`src/rtl/spec_checkpoint_queue.sv`:
```
// In-order checkpoint FIFO for multi-branch speculation: allocates per-branch register
// snapshots, resolves oldest-first, and on a mispredict flushes, restores and empties.
module spec_checkpoint_queue #(
    parameter int PC_W      = 8,
    parameter int DATA_W    = 8,
    parameter int NREGS     = 8,
    parameter int MAX_BR    = 4,
    parameter int MAX_INSTS = 7,
    parameter int CNT_W     = 3
) (
    input  logic                      clk,
    input  logic                      rst,
    input  logic                      br_issue,
    input  logic [PC_W-1:0]           br_pc,
    input  logic                      br_pred_taken,
    input  logic [PC_W-1:0]           br_pred_target,
    input  logic [NREGS*DATA_W-1:0]   reg_snapshot,
    input  logic                      inst_valid,
    input  logic                      br_resolve,
    input  logic                      res_taken,
    input  logic [PC_W-1:0]           res_target,
    output logic                      spec_mode,
    output logic [$clog2(MAX_BR):0]   spec_count,
    output logic                      spec_full,
    output logic                      issue_stall,
    output logic                      busy,
    output logic                      flush,
    output logic [PC_W-1:0]           correct_pc,
    output logic                      restore_valid,
    output logic [NREGS*DATA_W-1:0]   restore_regs,
    output logic                      spurious_resolve,
    output logic [CNT_W-1:0]          spec_insts
);
    localparam int PTR_W = $clog2(MAX_BR);
    localparam int CNT_BW = PTR_W + 1;

    typedef enum logic [1:0] {
        RUN     = 2'd0,
        FLUSH   = 2'd1,
        RECOVER = 2'd2
    } state_t;

    state_t state_r, state_nxt;

    logic [PTR_W-1:0]        head_r, tail_r;
    logic [CNT_BW-1:0]       count_r;
    logic [CNT_W-1:0]        insts_r;
    logic                    flush_r, spur_r;
    logic [PC_W-1:0]         cpc_r;
    logic [NREGS*DATA_W-1:0] regs_r;

    logic [PC_W-1:0]         ent_pc    [MAX_BR];
    logic                    ent_taken [MAX_BR];
    logic [PC_W-1:0]         ent_tgt   [MAX_BR];
    logic [NREGS*DATA_W-1:0] ent_snap  [MAX_BR];

    logic run_s, full_s, empty_s, resolve_s, hit_s, correct_s, mispredict_s, alloc_s, budget_s;

    assign run_s        = (state_r == RUN);
    assign full_s       = (count_r == CNT_BW'(MAX_BR));
    assign empty_s      = (count_r == {CNT_BW{1'b0}});
    assign budget_s     = (insts_r == CNT_W'(MAX_INSTS));
    assign resolve_s    = run_s && br_resolve && !empty_s;
    // A not-taken outcome matches on direction alone; the target only matters when taken.
    assign hit_s        = (res_taken == ent_taken[head_r]) &&
                          (!res_taken || (res_target == ent_tgt[head_r]));
    assign correct_s    = resolve_s && hit_s;
    assign mispredict_s = resolve_s && !hit_s;
    // A full queue can still accept a branch when the head retires in the same cycle.
    assign alloc_s      = run_s && br_issue && (!full_s || correct_s) && !mispredict_s;

    // Next-state logic for the recovery sequencer.
    always_comb begin
        state_nxt = state_r;
        case (state_r)
            RUN: begin
                if (mispredict_s) begin
                    state_nxt = FLUSH;
                end else begin
                    state_nxt = RUN;
                end
            end
            FLUSH:   state_nxt = RECOVER;
            RECOVER: state_nxt = RUN;
            default: state_nxt = RUN;
        endcase
    end

    // Control state: FSM, pointers, counters and registered pulse outputs.
    always_ff @(posedge clk or posedge rst) begin
        if (rst) begin
            state_r <= RUN;
            head_r  <= {PTR_W{1'b0}};
            tail_r  <= {PTR_W{1'b0}};
            count_r <= {CNT_BW{1'b0}};
            insts_r <= {CNT_W{1'b0}};
            flush_r <= 1'b0;
            spur_r  <= 1'b0;
            cpc_r   <= {PC_W{1'b0}};
            regs_r  <= {(NREGS*DATA_W){1'b0}};
        end else begin
            state_r <= state_nxt;
            flush_r <= mispredict_s;
            spur_r  <= br_resolve && empty_s;
            if (mispredict_s) begin
                head_r  <= tail_r;
                count_r <= {CNT_BW{1'b0}};
                insts_r <= {CNT_W{1'b0}};
                cpc_r   <= res_taken ? res_target : (ent_pc[head_r] + PC_W'(1));
                regs_r  <= ent_snap[head_r];
            end else begin
                if (correct_s) begin
                    head_r <= head_r + PTR_W'(1);
                end else begin
                    head_r <= head_r;
                end
                if (alloc_s) begin
                    tail_r <= tail_r + PTR_W'(1);
                end else begin
                    tail_r <= tail_r;
                end
                case ({alloc_s, correct_s})
                    2'b10:   count_r <= count_r + CNT_BW'(1);
                    2'b01:   count_r <= count_r - CNT_BW'(1);
                    default: count_r <= count_r;
                endcase
                if (correct_s) begin
                    insts_r <= {CNT_W{1'b0}};
                end else if (inst_valid && run_s && !empty_s && !budget_s) begin
                    insts_r <= insts_r + CNT_W'(1);
                end else begin
                    insts_r <= insts_r;
                end
            end
        end
    end

    // Checkpoint storage; contents are don't-care until allocated.
    always_ff @(posedge clk) begin
        if (alloc_s) begin
            ent_pc[tail_r]    <= br_pc;
            ent_taken[tail_r] <= br_pred_taken;
            ent_tgt[tail_r]   <= br_pred_target;
            ent_snap[tail_r]  <= reg_snapshot;
        end
    end

    assign spec_mode        = !empty_s;
    assign spec_count       = count_r;
    assign spec_full        = full_s;
    assign busy             = !run_s;
    assign issue_stall      = full_s || budget_s || !run_s;
    assign flush            = flush_r;
    assign restore_valid    = flush_r;
    assign correct_pc       = cpc_r;
    assign restore_regs     = regs_r;
    assign spurious_resolve = spur_r;
    assign spec_insts       = insts_r;
endmodule
```
`config.mk`:
```
export PLATFORM = ihp-sg13g2
export DESIGN_NAME = spec_checkpoint_queue
export DESIGN_NICKNAME = d
export VERILOG_FILES = /design/src/rtl/spec_checkpoint_queue.sv
export SDC_FILE = /design/constraint.sdc
export NUM_CORES = 1
export LEC_CHECK = 0
export BUFFER_PORTS_ARGS = -buffer_cell sg13g2_buf_2
export CORE_ASPECT_RATIO = 2
export CORE_MARGIN = 22
export CORE_UTILIZATION = 47
export CTS_CLUSTER_SIZE = 4
export DETAILED_ROUTE_END_ITERATION = 7
export GPL_TIMING_DRIVEN = 0
export HOLD_SLACK_MARGIN = 0.05
export PLACE_DENSITY = 0.68
export SETUP_SLACK_MARGIN = 0.05
export SLEW_MARGIN = 10
export SYNTH_ARGS = -nofsm -noshare
export SYNTH_HDL_FRONTEND = slang
export SYNTH_SLANG_ARGS = --single-unit
```
`constraint.sdc`:
```
create_clock -name clk -period 4.6 [get_ports clk]
set_input_delay 0.46 -clock clk [delete_from_list [all_inputs] [get_ports clk]]
set_output_delay 0.46 -clock clk [all_outputs]
set_load 0.005 [all_outputs]
```
# After elaboration in Yosys (flattened, before gate mapping)
# Memories as Yosys holds them, arrays and structs flattened. A register that Yosys moved wholly into a read port is not among the register bits.
# Cells that the tools add are included.
[classes] reduce_logical=29 bitwise=1 muxes=12 n_eq_ne=7 addsub=6
[ops] cell="logical AND 1 bit" count=12
[ops] cell="2-to-1 mux 3 bit" count=4
[ops] cell="adder 8 x 1 -> 8 bit (second input constant)" count=1
[ops] cell="equality test 8 bit" count=1
[ops] cell="2-to-1 mux 8 bit" count=1
[ops] cell="logical NOT 1 bit" count=7
[ops] cell="adder 3 x 1 -> 3 bit (second input constant)" count=2
[ops] cell="equality test 3 bit (second input constant)" count=2
[ops] cell="case mux 3 bit (2 select lines)" count=1
[ops] cell="nonzero test 3 bit" count=2
[ops] cell="adder 2 x 1 -> 2 bit (second input constant)" count=2
[ops] cell="equality test 2 x 1 -> 1 bit (second input constant)" count=2
[ops] cell="logical OR 1 bit" count=4
[ops] cell="2-to-1 mux 2 bit" count=2
[ops] cell="case mux 2 bit (2 select lines)" count=1
[ops] cell="logical NOT 3 bit" count=1
[ops] cell="2-to-1 mux 1 bit" count=3
[ops] cell="subtractor 3 x 1 -> 3 bit (second input constant)" count=1
[ops] cell="equality test 2 bit (second input constant)" count=1
[ops] cell="logical NOT 2 bit" count=1
[ops] cell="AND reduction 2 bit" count=1
[ops] cell="nonzero test 2 bit" count=1
[ops] cell="equality test 1 bit" count=1
[ops] cell="NOT 1 bit" count=1
[word_totals] mem_bits_rw=324 out_inout_bits=85 mem_count=4 regBits=22 wordCells=67 in_bits=95
[memory_table] memory="ent_snap" depth=4 width=64 rd=1 rd_ports_with_merged_regs=1 wr=1 line="55" rtl="logic [NREGS*DATA_W-1:0] ent_snap [MAX_BR];"
[memory_table] memory="ent_pc" depth=4 width=8 rd=1 rd_ports_with_merged_regs=0 wr=1 line="52" rtl="logic [PC_W-1:0] ent_pc [MAX_BR];"
[memory_table] memory="ent_tgt" depth=4 width=8 rd=1 rd_ports_with_merged_regs=0 wr=1 line="54" rtl="logic [PC_W-1:0] ent_tgt [MAX_BR];"
[memory_table] memory="ent_taken" depth=4 width=1 rd=1 rd_ports_with_merged_regs=0 wr=1 line="53" rtl="logic ent_taken [MAX_BR];"

# Depth between registers and ports, before layout
# Gate-level depths: netlist of run 1.
# An unclocked memory read counts as a cell.
[depth] word_depth=11 depth_mapped=12

# Worst setup path after synthesis of run 1
# No wires, ideal clock.
[synth_path] path_type="input to register" from="input port br_resolve" to="register regs_r[0], in the netlist restore_regs[0] (read register of ent_snap)" path_slack_ns=2.997 stages=10 path_buffers=6 arrival_time_ns=1.481 required_ns=4.478 path_cell_list="buf_1 -> and3_1 -> buf_2 -> nand2b_1 -> buf_2 -> nor2_1 -> buf_2 -> buf_8 -> buf_4 -> mux2_1"
[synth_between] elab_chain_len=3
[synth_lines] element="start: declaration" line="19" rtl="input logic br_resolve,"
[synth_lines] element="logical AND 1 bit (2 in a row)" line="63" rtl="assign resolve_s = run_s && br_resolve && !empty_s;"
[synth_lines] element="logical AND 1 bit" line="68" rtl="assign mispredict_s = resolve_s && !hit_s;"
[synth_lines] element="end: declaration" line="50" rtl="logic [NREGS*DATA_W-1:0] regs_r;"
# Every way passes these cells.
# A chain may end at the register's enable or synchronous reset.

# Worst setup path after layout of run 1
[layout_path] from="register head_r[0]" to="register regs_r[1], in the netlist restore_regs[1] (read register of ent_snap)"
[layout_between] elab_chain_len=6 elab_cells_between_ends=8 cone_classes="eq/ne: 2; reduce/logical: 4; memory: 2"
[layout_lines] element="start: declaration" line="45" rtl="logic [PTR_W-1:0] head_r, tail_r;"
[layout_lines] element="start signal: assignment" line="93" rtl="head_r <= {PTR_W{1'b0}};"
[layout_lines] element="start signal: assignment" line="106" rtl="head_r <= tail_r;"
[layout_lines] element="start signal: assignment" line="113" rtl="head_r <= head_r + PTR_W'(1);"
[layout_lines] element="memory read (4 x 8 bit)"
[layout_lines] element="equality test 8 bit" line="66" rtl="(!res_taken || (res_target == ent_tgt[head_r]));"
[layout_lines] element="logical OR 1 bit" line="66"
[layout_lines] element="logical AND 1 bit" line="65" rtl="assign hit_s = (res_taken == ent_taken[head_r]) &&"
[layout_lines] element="logical NOT 1 bit" line="68"
[layout_lines] element="logical AND 1 bit" line="68"
# Parallel ways exist; a longest one is shown, timed or not.

==> results by group, run 1 <==
Clock tree
  • CTS Sinks: about 410
  • Root buf cell: buf_16
  • CTS tree: built
  • H-tree levels: 4
  • CTS buffer count: 120
  • CTS Buffer Depth: 3
  • Clock Pin Slew Worst Setup and Hold Paths: 0.02 ns
  • Clock latency on the worst-skew pair: 0.33 ns
  • Gates resized, CTS repair: 0
  • Setup Fix Bufs, Post-CTS: 0
  • Hold-fix buffers, CTS: 0

STA
  • Setup TNS: 0 ns
  • Max-slew violations: 0
  • Minimum clock period: 3.34 ns
  • Final Hold Vio Count: 0
  • Final setup margin: roughly 1.3 ns
  • RSZ-0062 raised after global routing: false
  • Final period util: 0.726
  • Max-fanout violation count: 1
  • Final Skew: 0.00821 ns
  • Setup violations, final: 0
  • Maximum clock frequency: 0.300 GHz
  • Least-Margin Pin Slew: 0.519 ns
  • Max-slew headroom: 0.793

Synthesis
  • Seq/Total Area, Yosys: 0.611
  • Syn Std Cell Area: around 33000 µm²
  • Synth warnings: 1
  • Post-synth cell types: 28
  • Synthesized netlist cell count: 1082
  • Register bit count reported by yosys: 409
  • Syn avg cell area: 30.3 µm²

Min path
  • Worst hold path class: reg2reg

Drt
  • Metal3 wire length: between 20000 and 30000 µm
  • Metal4 Wirelength: roughly 1200 µm
  • Wl on Metal2: between 30000 and 40000 µm
  • Drt via density: 5.90
  • Drt first pass iters: 4
  • Routed vias: about 11000
  • DR DRC count: 0
  • Final wirelength: 64700 µm
  • WL/cell: about 36 µm
  • Post-route antenna net violation count: 0
  • Initial DRC count: between 300 and 400

Worst setup path
  • WP buf/inv: 9
  • CP dominant cell by count: buf_1
  • Critical path class: reg2reg
  • Slowest stage cell, crit path: buf_1
  • Critical-path cell list: buf_8 -> buf_16 -> buf_1 -> buf_4 -> buf_1 -> buf_4 -> buf_1 -> buf_1 -> buf_1 -> mux4_1 -> mux2_1
  • Critical Path Start Type: register
  • WP data required: 4.80 ns
  • Crit-path max cell delay: 0.46 ns
  • Worst Path Max Fanout: 8
  • Crit path arrival time: 3.54 ns
  • Crit end category: register
  • Delay-heaviest family, CP: buffers and inverters

Finish
  • Share of cells above drive strength 1: 0.204
  • Synthesis-to-layout area growth: 31.7%
  • Net count, final: 1879
  • Fin cells: 1793
  • Leading cell type in the layout, fill and taps excluded: dfrbpq_1
  • Antenna cells: 0
  • Most frequent cells in the layout: dfrbpq_1, mux2_1, tiehi
  • Core Util, Final: 0.626

Floorplan
  • Core Region: a little under 70000 µm²
  • Die area: 96400 µm²
  • Tap cells: 0
  • Initial core utilization: 0.475
  • Die W: 231 µm
  • Ports: 180
  • Num rows: 98
  • Die Y: 418 µm

Placed design
  • Placer Congestion: 0.542
  • Half-perimeter wire length after placement: roughly 49000 µm
  • Placed cell count: 1662
  • Pre-CTS WS: between 1 and 1.5 ns
  • Port-buffer cells: 176

Power
  • Final Power: ~18 mW
  • PwrDens: 407 nW/µm²
  • P_leak: 2030 nW
  • Maximum VDD drop: roughly 8.4 mV

Global route
  • Largest net degree at the start of global routing: 17
  • Grt Metal2 use: 0.243
  • Gr usage total: 0.0893
  • Grt peak-use layer: Metal2
  • Vias in the first global route: ~12000
  • Initial antenna violation count: 0
  • GR Util Metal3: 0.128
  • Metal4 usage: 0.000504
  • Grt ovf: 0
  • First-pass GRT wire length: 95400 µm

Run status
  • Status: complete, but fails checks
  • Violated checks: fanout limit

Job
  • Max Cap Violations: 0
-- path summary, 6_finish.rpt --
kind	start	to	slack, ns	depth (start not counted)
setup reg to reg	head_r[0]	restore_regs[1]	1.26	11
min in group asynchronous	rst	correct_pc[5]	0.61	3
max in group asynchronous	rst	spurious_resolve	3.31	5
hold reg to reg	state_r[1]	state_r[1]	0.25	1
setup / recovery	head_r[0]	restore_regs[1]	1.26	11
hold / removal	state_r[1]	state_r[1]	0.25	1
-- worst reg2reg max path, stage by stage (launching register included) --
cell and delay, ns:
dfrbpq_1 0.19, buf_8 0.10, buf_16 0.08, buf_1 0.37, buf_4 0.25, buf_1 0.33
buf_4 0.25, buf_1 0.41, buf_1 0.29, buf_1 0.46, mux4_1 0.36, mux2_1 0.13
-- cell type report --
type	instances	area, µm²
Fill cell	3106	25800
Sequential cell	409	20000
Multi-Input combinational cell	589	11400
Clock buffer	129	5850
Tie cell	324	2350
Timing Repair Buffer	257	2180
Buffer	77	1300
Inverter	6	32.7
Clock inverter	2	12.7
-- metrics by stage --
stage | hold slack, ns | instance area (µm²)
finish | 0.245 | 43200
global route | 0.269 | 43200
CTS | 0.246 | 43200
detailed placement | 0.239 | 37300
global placement | 0.236 | 36700
floorplan | 0.227 | 35100
-- power breakdown --
part	internal, mW	switching, mW
combinational	2.63	1.51
clock	4.05	1.44
sequential	7.31	0.619
total	14.0	3.57
-- flip-flops by register name, summed over array words and instances, names as in the netlist --
name	cells
head_r	2
correct_pc	8
restore_regs	64
ent_snap	256
ent_pc	32
spec_insts	3
spec_count	3
state_r	2
ent_taken	4
tail_r	2
ent_tgt	32
spurious_resolve	1
-- metal layers --
layer   vias to the layer above  part of all wire
Metal5                        -                 0
Metal4                        0             0.018
Metal3                      103              0.41
Metal2                     4938              0.57
Metal1                     5540                 -
-- cell families (layout without fill, tap and decap cells) --
group / count (synthesis) / count (layout) / share of synthesized area
AO/OA/AOI/OAI: 27 / 27 / 0.00747
buffers and inverters: 83 / 471 / 0.0408
multiplexers: 478 / 478 / 0.314
other: 1 / 324 / 0.000221
flip-flops: 409 / 409 / 0.611
AND/OR/NAND/NOR: 64 / 64 / 0.0179
XOR/XNOR: 20 / 20 / 0.00885
-- Yosys cell counts --
library cell	n	area, µm²
buf_2	11	99.8
or2_1	1	9.07
nor4_2	1	21.8
tiehi	1	7.26
or3_1	3	38.1
mux4_1	81	3090
dfrbpq_1	409	20000
mux2_1	397	7200
buf_8	39	920
nand3_1	8	72.6
xnor2_1	12	174
nor3_1	7	63.5
nor2_1	13	94.3
nand3b_1	1	12.7
o21ai_1	22	200
buf_16	1	45.4
and2_1	1	9.07
a21oi_1	5	45.4
and3_1	4	50.8
nand4_1	4	43.5
buf_1	19	138
buf_4	7	102
nand2_1	13	94.3
nand2b_1	4	36.3
nor2b_1	3	27.2
xor2_1	8	116
or4_1	1	14.5
inv_1	6	32.7
(Power assumes the default switching activity.)
==> run 2: changes to the inputs <==
Clock period 4.6 ns to 3.08 ns, I/O delays scaled along.
==> run 2 against run 1 <==
The flow still finishes with violations (fanout limit). Clock power grew 50%. Global-route usage stayed put. Sequential cell count stayed put. Largest cell class unchanged. Register-to-register slack lost 1.0 ns. Critical path depth grew 4. Setup slack worse by 1.0 ns. Hold slack worse by 0.052 ns.
==> results by group, run 2 (synthesized netlist as in run 1, its figures left out) <==
Floorplan
  • Die area: between 90000 and 100000 µm²
  • Initial core utilization: 0.475
  • Die Y: 418 µm
  • Core Region: 69000 µm²
  • Die W: 231 µm
  • Num rows: 98
  • Ports: 180
  • Tap cells: 0

Worst setup path
  • Reg2Reg Depth: 15
  • Crit end category: register
  • Critical Path Start Type: register
  • Worst Path Max Fanout: 8
  • Reg2Reg Setup Slack: 0.22 ns
  • Crit path arrival time: 3.06 ns
  • Worst r2r src: head_r[0]
  • Critical Path Source: head_r[0]
  • WP data required: around 3.3 ns
  • Critical path class: reg2reg

Drt
  • Drt via density: 5.91
  • Post-route antenna net violation count: 0
  • Initial DRC count: 377
  • Routed vias: 10600
  • Drt first pass iters: 4
  • WL/cell: around 36 µm
  • Final wirelength: 64800 µm
  • DR DRC count: 0

Run status
  • Violated checks: fanout limit
  • Status: complete, but fails checks

STA
  • Setup violations, final: 0
  • Setup TNS: 0 ns
  • Maximum clock frequency: around 0.35 GHz
  • Final Hold Vio Count: 0
  • Final Skew: 0.00837 ns
  • Max-fanout violation count: 1
  • Final period util: 0.929
  • Max-slew headroom: 0.814
  • Max-slew violations: 0
  • Fin Hold WS: 0.193 ns
  • RSZ-0062 raised after global routing: false
  • Least-Margin Pin Slew: roughly 0.47 ns
  • Minimum clock period: 2.86 ns

Finish
  • Antenna cells: 0
  • Number of flip-flops in the largest register: about 260
  • Synthesis-to-layout area growth: 31.8%
  • Net count, final: about 1900
  • Most frequent cells in the layout: dfrbpq_1, mux2_1, tiehi
  • Largest Register: ent_snap
  • Leading cell type in the layout, fill and taps excluded: dfrbpq_1
  • Share of cells above drive strength 1: 0.208

Clock tree
  • CTS Sinks: 409
  • Root buf cell: buf_16
  • CTS tree: built
  • CTS Buffer Depth: 3
  • Hold-fix buffers, CTS: 0
  • H-tree levels: 4
  • CTS buffer count: 120
  • Clock latency on the worst-skew pair: around 0.33 ns
  • Clock Pin Slew Worst Setup and Hold Paths: 0.02 ns

Global route
  • First-pass GRT wire length: 95400 µm
  • Largest net degree at the start of global routing: 17
  • Vias in the first global route: 11900
  • Gr usage total: 0.0893
  • Initial antenna violation count: 0
  • Grt ovf: 0

Power
  • Maximum VDD drop: 7.46 mV
  • Final Power: between 20 and 30 mW
  • PwrDens: 607 nW/µm²
  • P_leak: between 2000 and 2500 nW

Placed design
  • Half-perimeter wire length after placement: slightly below 50000 µm
  • Placer Congestion: 0.542
  • Port-buffer cells: around 180

Min path
  • Min-delay src: reg_snapshot[22]
  • Worst hold path class: in2reg
  • Hold depth: 2

Job
  • Max Cap Violations: 0
-- run 2: where the power goes --
group          total [mW]  internal (mW)  switching (mW)
Sequential           11.8           10.9           0.924
Clock                8.21           6.05            2.16
Combinational        6.18           3.92            2.26
-- run 2: final cells by class --
cell class | count | area, µm²
clock buffers | 129 | 5850
plain buffers | 77 | 1300
fillers | 3105 | 25800
tie cells | 324 | 2350
clock inverters | 2 | 12.7
repair buffers | 259 | 2220
inverters | 6 | 32.7
flip-flops and latches | 409 | 20000
multi-input cells | 589 | 11400
-- run 2: per-layer routing --
metal | GRT usage | up-vias | routed length, µm
Metal1 | - | 5543 | -
Metal5 | 0 | - | 3
Metal4 | 0.000504 | 2 | 872
Metal3 | 0.128 | 102 | 26500
Metal2 | 0.243 | 4963 | 37400
-- run 2: what timing repair did --
action | 4_1_cts | 5_1_grt
hold endpoints to repair | 0 | 0
setup buffers | 0 | 2
endpoints found under the setup margin | 238 | 170
gates cloned | 0 | 0
resized for setup | 4 | 4
pin swaps | 0 | 1
-- run 2: final timing paths --
check                                         to
worst max-delay path            restore_regs[57]
worst min-delay path             ent_snap[2][22]
worst max register to register  restore_regs[57]
worst min register to register        state_r[1]
max in group asynchronous          spec_insts[0]
min in group asynchronous          correct_pc[5]
-- run 2: worst max-delay path, stage by stage, from the launching register on --
cell and delay, ns:
dfrbpq_1 0.19, buf_8 0.10, buf_16 0.07, buf_2 0.22, mux4_1 0.27, nor2_1 0.10, nand2b_1 0.11, buf_2 0.08
buf_1 0.14, nor2_1 0.11, buf_2 0.15, buf_8 0.11, buf_1 0.29, buf_4 0.22, buf_1 0.32, mux2_1 0.24
-- run 2: stage by stage --
| stage | setup WS (ns) | utilization | std cells | cell area (µm²) |
|---|---|---|---|---|
| 5_1_grt | 0.0547 | 0.626 | 1795 | 43200 |
| 3_3_place_gp | -0.0335 | 0.532 | 1581 | 36700 |
| 3_5_place_dp | -0.323 | 0.541 | 1662 | 37300 |
| 4_1_cts | 0.0527 | 0.626 | 1793 | 43200 |
| 2_1_floorplan | 1.09 | - | 1405 | 35100 |
| 6_report | 0.220 | 0.626 | 1795 | 43200 |
==> run 3: changes to the inputs <==
Settings changed: PLACE_DENSITY 0.68 to 0.71.
Clock period 3.08 ns to 2.45 ns, I/O delays scaled along.
==> run 3 against run 2 <==
The flow still finishes with violations (fanout limit). Setup slack got worse by 0.064 ns. Die area did not move. Hold slack got worse by 0.064 ns. Combinational power rose by 28%. Critical path type unchanged. Largest cell class unchanged. Largest power group unchanged. Highest routed layer is now Metal4.
==> results by group, run 3 (synthesized netlist as in run 1, its figures left out) <==
Floorplan
  • Tap cells: 0
  • Ports: 180
  • Die Y: approximately 420 µm
  • Die W: 231 µm
  • Initial core utilization: 0.475
  • Num rows: 98
  • Die area: 96400 µm²
  • Core Region: between 60000 and 70000 µm²

STA
  • Max-slew violations: 0
  • Fin Hold WS: ~0.13 ns
  • Final Hold Vio Count: 0
  • Final period util: 0.936
  • Setup TNS: 0 ns
  • Setup violations, final: 0
  • Maximum clock frequency: 0.436 GHz
  • Minimum clock period: 2.29 ns
  • Max-slew headroom: 0.812
  • Least-Margin Pin Slew: 0.470 ns
  • RSZ-0062 raised after global routing: true
  • Final setup margin: 0.156 ns
  • Max-fanout violation count: 1
  • Final Skew: between 0.006 and 0.007 ns

Finish
  • Largest Register: ent_snap
  • Share of cells above drive strength 1: 0.232
  • Core Util, Final: 0.631
  • Most frequent cells in the layout: dfrbpq_1, mux2_1, tiehi
  • Antenna cells: 0
  • Number of flip-flops in the largest register: ~260
  • Leading cell type in the layout, fill and taps excluded: dfrbpq_1
  • Net count, final: 1882
  • Synthesis-to-layout area growth: 32.8%

Global route
  • Gr usage total: 0.0909
  • Metal4 usage: 0.000963
  • Initial antenna violation count: 0
  • GR Util Metal3: 0.129
  • First-pass GRT wire length: around 97000 µm
  • Largest net degree at the start of global routing: 17
  • Grt Metal2 use: 0.249
  • Grt peak-use layer: Metal2
  • Grt ovf: 0
  • Vias in the first global route: 11900

Worst setup path
  • Critical-path cell list: buf_8 -> buf_16 -> buf_8 -> mux4_1 -> xnor2_1 -> nand4_1 -> nor4_2 -> buf_2 -> buf_8 -> buf_2 -> o21ai_1 -> buf_8 -> buf_8 -> buf_8 -> buf_4 -> mux2_1
  • Slowest stage cell, crit path: mux4_1
  • Crit end category: register
  • Worst Path Max Fanout: 8
  • Crit-path max cell delay: 0.25 ns
  • WP data required: around 2.7 ns
  • CP dominant cell by count: buf_8
  • Critical Path Start Type: register
  • Critical path class: reg2reg
  • Crit path arrival time: between 2 and 3 ns

Job
  • Max Cap Violations: 0

Clock tree
  • CTS tree: built
  • CTS buffer count: 120
  • Clock Pin Slew Worst Setup and Hold Paths: 0.02 ns
  • Root buf cell: buf_16
  • H-tree levels: 4
  • Clock latency on the worst-skew pair: 0.33 ns
  • CTS Sinks: 409
  • CTS Buffer Depth: 3

Drt
  • Wl on Metal2: 38000 µm
  • Post-route antenna net violation count: 0
  • Routed vias: 10600
  • Drt first pass iters: 4
  • Drt via density: around 5.9
  • WL/cell: 36.5 µm
  • Final wirelength: 65600 µm
  • Initial DRC count: 423
  • Metal4 Wirelength: 1470 µm
  • DR DRC count: 0
  • Metal3 wire length: 26100 µm

Placed design
  • Port-buffer cells: approximately 180
  • Half-perimeter wire length after placement: 50300 µm
  • Placer Congestion: 0.532
  • Pre-CTS WS: -0.924 ns

Power
  • Sequential share of power: 0.449
  • Int Pwr: 26.4 mW
  • P_leak: 2020 nW
  • Clock network power share: 0.312
  • Switching pwr: 6.77 mW
  • PwrDens: 761 nW/µm²
  • Final Power: around 33 mW
  • Maximum VDD drop: 8.54 mV
  • Switching Share: 0.204
  • Combinational share of power: 0.239

Min path
  • Worst hold path class: in2reg

Run status
  • Violated checks: fanout limit
  • Status: complete, but fails checks
run 3: changes by cell type in the layout (fill, tap and decap cells not counted):
| cell | previous run | this run |
|---|---|---|
| buf_2 | 196 | 203 |
| dlygate4sd3_1 | 0 | 2 |
| buf_4 | 7 | 38 |
| buf_1 | 93 | 49 |
| buf_8 | 39 | 44 |
run 3: routing by layer:
metal | part of all wire | vias up
Metal1 | - | 5557
Metal2 | 0.58 | 4898
Metal3 | 0.40 | 112
Metal4 | 0.022 | 0
Metal5 | 0 | -
run 3: layout make-up:
cell class                      instances  area, µm²
Fill cell                            3043      25400
Sequential cell                       409      20000
Multi-Input combinational cell        589      11400
Clock buffer                          129       5850
Timing Repair Buffer                  260       2560
Tie cell                              324       2350
Buffer                                 77       1310
Inverter                                6       32.7
Clock inverter                          2       12.7
run 3: metrics by stage:
step / cell area, µm² / cells
detailed placement: 37300 / 1662
global placement: 36700 / 1581
global route: 43600 / 1796
floorplan: 35100 / 1405
CTS: 43400 / 1794
finish: 43600 / 1796
run 3: power groups by stage:
| stage | registers, mW | logic, mW | clock network, mW |
|---|---|---|---|
| 2_1_floorplan | 14.5 | 5.81 | 0 |
| 3_3_place_gp | 14.9 | 7.42 | 0 |
| 3_5_place_dp | 15.0 | 7.85 | 0 |
| 4_1_cts | 14.9 | 7.97 | 10.4 |
| 5_1_grt | 15.1 | 8.52 | 10.7 |
| 6_report | 14.9 | 7.94 | 10.3 |
run 3: path summary, 6_finish.rpt:
kind	start	endpoint	slack (ns)	depth (start not counted)
max	head_r[0]	ent_snap[1][40]	0.16	16
min	br_pc[4]	ent_pc[3][4]	0.13	2
max reg2reg	head_r[0]	ent_snap[1][40]	0.16	16
min reg2reg	state_r[1]	state_r[1]	0.26	1
max in group asynchronous	rst	spec_count[2]	1.24	6
min in group asynchronous	rst	restore_regs[63]	0.34	3
run 3: critical path, delay by kind of cell (launching register included):
family	cells	cell delay, ns
compound gates	1	0.11
xor+xnor	1	0.11
buf+inv	10	1.05
flops	1	0.19
mux	2	0.41
simple gates	2	0.30
run 3: repair_timing:
action | 4_1_cts | 5_1_grt
hold buffers | 0 | 2
resized for setup | 64 | 28
gates cloned | 0 | 0
endpoints found under the setup margin | 399 | 236
pin swaps | 1 | 0
endpoints found under the hold margin | 0 | 2
setup buffers | 1 | 0
